## config.mk

```make
export PLATFORM = asap7
export DESIGN_NAME = ejercicio_5
export DESIGN_NICKNAME = d
export VERILOG_FILES = /design/src/rtl/ejercicio_5.sv
export SDC_FILE = /design/constraint.sdc
export NUM_CORES = 1
export LEC_CHECK = 0
export CORE_AREA = 1.5 1.5 5.6 5.8
export CORNER = TC
export CTS_CLUSTER_DIAMETER = 8
export DETAILED_ROUTE_END_ITERATION = 12
export DIE_AREA = 0 0 7.1 7.3
export DONT_BUFFER_PORTS = 1
export PLACE_DENSITY = 0.67
export SETUP_SLACK_MARGIN = 2.0
export SLEW_MARGIN = 20
export SYNTH_ARGS = -nofsm -noshare
export SYNTH_HDL_FRONTEND = slang
export SYNTH_SLANG_ARGS = --single-unit
```

## constraint.sdc

```tcl
# times in ps, capacitances in fF
create_clock -name clk -period 310 [get_ports clk]
set_clock_uncertainty 5 [all_clocks]
set_input_delay 15.5 -clock clk [delete_from_list [all_inputs] [get_ports clk]]
set_output_delay 15.5 -clock clk [all_outputs]
set_load 10 [all_outputs]
```

## src/rtl/ejercicio_5.sv

```systemverilog
// ejercicio_5: free-running 4-bit counter with hex 7-segment decoder. Ports: clk, reset (sync, active-high), seg {g,f,e,d,c,b,a}, count
module ejercicio_5 #(
  parameter int MAX_COUNT      = 15,
  parameter bit SEG_ACTIVE_LOW = 0
) (
  input  logic       clk,
  input  logic       reset,
  output logic [6:0] seg,
  output logic [3:0] count
);
  logic [6:0] pat;
  always_ff @(posedge clk)
    count <= (reset || count == 4'(MAX_COUNT)) ? 4'd0 : count + 4'd1;
  always_comb begin
    pat = 7'h00;
    case (count)
      4'h0: pat = 7'h3F;
      4'h1: pat = 7'h06;
      4'h2: pat = 7'h5B;
      4'h3: pat = 7'h4F;
      4'h4: pat = 7'h66;
      4'h5: pat = 7'h6D;
      4'h6: pat = 7'h7D;
      4'h7: pat = 7'h07;
      4'h8: pat = 7'h7F;
      4'h9: pat = 7'h6F;
      4'hA: pat = 7'h77;
      4'hB: pat = 7'h7C;
      4'hC: pat = 7'h39;
      4'hD: pat = 7'h5E;
      4'hE: pat = 7'h79;
      4'hF: pat = 7'h71;
      default: pat = 7'h00;
    endcase
  end
  assign seg = SEG_ACTIVE_LOW ? ~pat : pat;
endmodule

```

Word level (Yosys, flattened, before mapping):

Memory sizes are Yosys's and may differ from the RTL's. A register that Yosys moved wholly into a read port is not among the register bits.
Index checks and enable logic that the tools add are counted.

* add/subtract/negate cells: 1
* equality and inequality tests: 1
* multiplexer cells: 1
* reductions and logical operators: 1

Operators by type and width (count)
* 4-bit by 1-bit adder with 4-bit output, second input constant: 1
* 4-bit equality test, second input constant: 1
* 4-bit two-way mux: 1
* 1-bit logical OR: 1

* register bits after elaboration: 4
* memory bits (read-only): 112
* input port bits: 2
* output and inout port bits: 11
* word-level logic and storage cells: 6
* memories kept: 1

Memories
* (no name shown): depth 16, bits a word 7, read ports 1, clocked after Yosys merged registers in 1, write ports 0, line 16 `case (count)`

Logic depth before layout (Yosys ltp):

* word-level depth: 3
* gate-level depth with buffers: 5
* gate-level depth less buffers: 4

Least setup slack after synthesis:

No wires, ideal clock.

* path kind: reg-to-reg
* start point: register count[1]
* end point: register, netlist name seg[1]
* library setup time: 20.7 ps
* data arrival time: 190.3 ps
* data required time: 284.3 ps
* path slack: 93.9 ps
* cell stages (with the launch flop): 5
* path buffers: 1
* clock period less this slack: 216.1 ps
* path through: DFFHQNx1 -> BUFx3 -> INVx2 -> OA211x2 -> OAI21x1

* longest elaborated chain between the ends: 3
* elaborated cells on any way between the ends: 4
* classes of those cells: add/sub: 1; eq/ne: 1; mux: 1; reduce/logical: 1

Ends and longest elaborated chain
* from (decl): line 9 `output logic [3:0] count`
* from (signal assigned): line 13 `count <= (reset || count == 4'(MAX_COUNT)) ? 4'd0 : count + 4'd1;`
* branches (longest 2 deep; another with 4-bit by 1-bit adder with 4-bit output)
* 4-bit two-way mux (no source line) (*)

Every way passes the cells marked *.
A chain may end at the register's enable or synchronous reset.

Worst setup path in the final report:

* start point: register count[2]
* end point: register, netlist name seg[2]

* longest elaborated chain between the ends: 3
* elaborated cells on any way between the ends: 4
* classes of those cells: add/sub: 1; eq/ne: 1; mux: 1; reduce/logical: 1

Ends and longest elaborated chain
* branches (longest 2 deep; another with 4-bit by 1-bit adder with 4-bit output)
* 4-bit two-way mux (no source line) (*)

Marked as above.

==> flow_metrics.py <==
metrics = {
    "grt": {
        "grt_pass1_vias": 474,
        "grt_util_m4_pct": 2.60,
        "overflow": 0,
        "grt_use_m3_pct": 5.67,
        "grt_first_pass_wirelength_um": 204,
        "grtUsagem2_pct": 5.78,
        "top_usage_layer": "M2",
        "grt_use_total_pct": 3.37,
        "grt_max_degree": 16,
    },
    "worst_setup_path": {
        "endpoint_kind": "flip-flop",
        "worstSetupPathType": "flip-flop to flip-flop",
        "cp_slowest_cell": "DFFHQNx1",
        "cp_max_fo": 10,
        "crit_chain": "INVx2, OR4x1, OA21x2, AO21x1",
        "slowest_delay_ps": 91,
        "critPathRequiredTime_ps": 341,
        "r2r_slack_ps": 69,
        "r2r_end": "seg[2]",
        "arrival_ps": 272,
        "start_kind": "flip-flop",
        "r2r_cells": 4,
        "timing.rr.start": "count[2]",
    },
    "floorplan": {
        "start_util_pct": 50.9,
        "num_rows": 15,
        "io_pins": 13,
        "die_y_um": 7.30,
        "die_area_sq_um": 51.8,
        "dieWidth_um": 7.10,
        "core_sq_um": 16.4,
    },
    "clock_tree": {
        "clock_latency_ps": 40,
        "htreeDepth": 1,
        "cts_inserted_buffers": 3,
        "cts_tree": "built",
        "clkSinkCount": 11,
        "clk_pin_slew_worst_paths_ps": 20,
        "cts-root-buf": "BUFx2",
        "cts_buffer_depth": 2,
    },
    "placed_design": {
        "globalplace.congestion": 0.509,
        "placed_cells": 94,
        "dpl.hpwl_um": 94.7,
        "io_buffers": 0,
    },
    "detailed_routing": {
        "wl_m2_um": 49,
        "via_per_inst": 5.04,
        "ant_nets": 0,
        "wl_m4_um": 12,
        "vias": 509,
        "avgRoutedWirePerCell_um": 1.24,
        "dr.pass1.iters": 2,
        "drt_wl_total_um": 125,
        "wl_m3_um": 53,
        "drc_errors": 0,
        "drtIter0Drc": 5,
    },
    "status": {
        "status": "finished clean",
    },
    "pwr": {
        "power_density_nw_per_um2": 11300,
        "switchingPower_mw": 0.0366,
        "p_int_mw": 0.0697,
        "p_leak_nw": 7.93,
        "pwr-share-clk_pct": 25.0,
        "peakVddDrop_v": 0.00262,
        "seq_power_share_pct": 47.6,
        "p_total_mw": 0.106,
        "switching_share_pct": 34.4,
        "comb_power_share_pct": 27.4,
    },
    "timing": {
        "period_share_pct": 77.7,
        "rsz0062_at_grt": "no",
        "hold_slack_ps": 14.8,
        "setup_viol": 0,
        "maxSlewHeadroom_pct": 64.4,
        "drv_slew": 0,
        "tightest_slew_ps": 114,
        "hold_viol_final": 0,
        "fmaxAchievable_ghz": 4.15,
        "min_period_ps": 241,
        "final.setup.tns_ps": 0,
    },
    "worst_hold_path": {
        "hold_class": "input port to flip-flop",
        "min_path_cells": 3,
        "worstHoldStart": "reset",
        "min_to": "seg[2]",
    },
    "finish": {
        "fin_cells": 101,
        "fin_nets": 74,
        "areaGrowthSynthToFinish_pct": 13.1,
        "final_common_cell": "DFFHQNx1",
        "layout_common_cells": "DFFHQNx1 (11), INVx1 (8), BUFx2 (7)",
        "utilization_pct": 57.6,
        "antenna_cells": 0,
        "layout-drive-gt1-share_pct": 46.5,
    },
    "yosys": {
        "syn_inst": 66,
        "ys_warn_count": 1,
        "synth.area.top_cells": "DFFHQNx1 (38%), OA21x2 (7.3%), XOR2x2 (5.8%)",
        "ys_seq_area_share_pct": 38.4,
        "ys_types": 22,
        "syn_nets": 68,
        "synth_top_area_share_pct": 38.4,
        "synth.avg_cell_area_sq_um": 0.127,
        "ys_ff_latch": 11,
        "yosysTopAreaCell": "DFFHQNx1",
        "synth_area_sq_um": 8.35,
    },
    "run": {
        "maxCapViolCount": 0,
    },
}
-- synthesized netlist by cell type, drive strengths merged --
| master | n |
|---|---|
| AO21 | 3 |
| OA21 | 6 |
| AND4 | 1 |
| BUF | 4 |
| NOR2 | 1 |
| AND2 | 4 |
| XNOR2 | 1 |
| AND3 | 1 |
| XOR2 | 3 |
| INV | 12 |
| NAND2 | 4 |
| OAI21 | 1 |
| AO221 | 1 |
| OR2 | 3 |
| OR4 | 2 |
| DFFHQN | 11 |
| OA211 | 3 |
| OR3 | 5 |
-- routing by layer --
| metal | share of wire [%] | vias up |
|---|---|---|
| M5 | 6.4 | 0 |
| M6 | 0 | 0 |
| M3 | 42 | 21 |
| M4 | 9.6 | 8 |
| M2 | 39 | 260 |
| M1 | - | 220 |
| M7 | 0 | - |
-- metrics by stage --
step / setup WS (ps) / instance area, sq um
2_1_floorplan: 93.9 / 8.35
3_3_place_gp: 75.9 / 8.94
3_5_place_dp: 73.4 / 8.94
4_1_cts: 68.5 / 9.45
5_1_grt: 62.6 / 9.45
6_report: 69.0 / 9.45
-- worst max-delay path by stage --
stage,start,endpoint,slack (ps),cells past startpoint
5_1_grt,count[2],seg[2],63,4
3_5_place_dp,count[2],seg[2],73,4
4_1_cts,count[2],seg[2],68,4
3_3_place_gp,count[2],seg[2],76,4
2_1_floorplan,count[1],seg[1],94,4
6_report,count[2],seg[2],69,4
-- worst max-delay path, delay by kind of cell (launching register included) --
family          cells  cell delay (ps)
compound gates      2               39
buf+inv             1               52
flops               1               91
simple gates        1               48
-- power groups by stage --
stage | Combinational, mW | Clock, mW | Sequential [mW]
global placement | 0.0283 | 0 | 0.0521
floorplan | 0.0302 | 0 | 0.0494
global route | 0.0301 | 0.0284 | 0.0510
finish | 0.0292 | 0.0265 | 0.0506
CTS | 0.0294 | 0.0267 | 0.0506
detailed placement | 0.0283 | 0 | 0.0522
-- registers in the layout (all words and copies together), names as in the netlist --
register and flops:
seg 7, count 4
-- timing repair --
action | in CTS | in global routing
gates resized for setup | 0 | 0
hold endpoints to repair | 11 | 0
setup buffers | 0 | 0
hold buffers | 3 | 0
-- layout make-up --
| cell class | instances | area, sq um |
|---|---|---|
| Sequential cell | 11 | 3.21 |
| Clock buffer | 4 | 0.292 |
| Timing Repair Buffer | 5 | 0.394 |
| Fill cell | 94 | 6.95 |
| Inverter | 12 | 0.598 |
| Multi-Input combinational cell | 39 | 4.08 |
| Tap cell | 30 | 0.875 |
-- cell families after synthesis --
group / synth area share, %
flip-flops: 38.4
buffers and inverters: 12.7
AO/OA/AOI/OAI: 17.8
AND/OR/NAND/NOR: 23.2
XOR/XNOR: 7.85
Power figures use the tool's default switching activity.
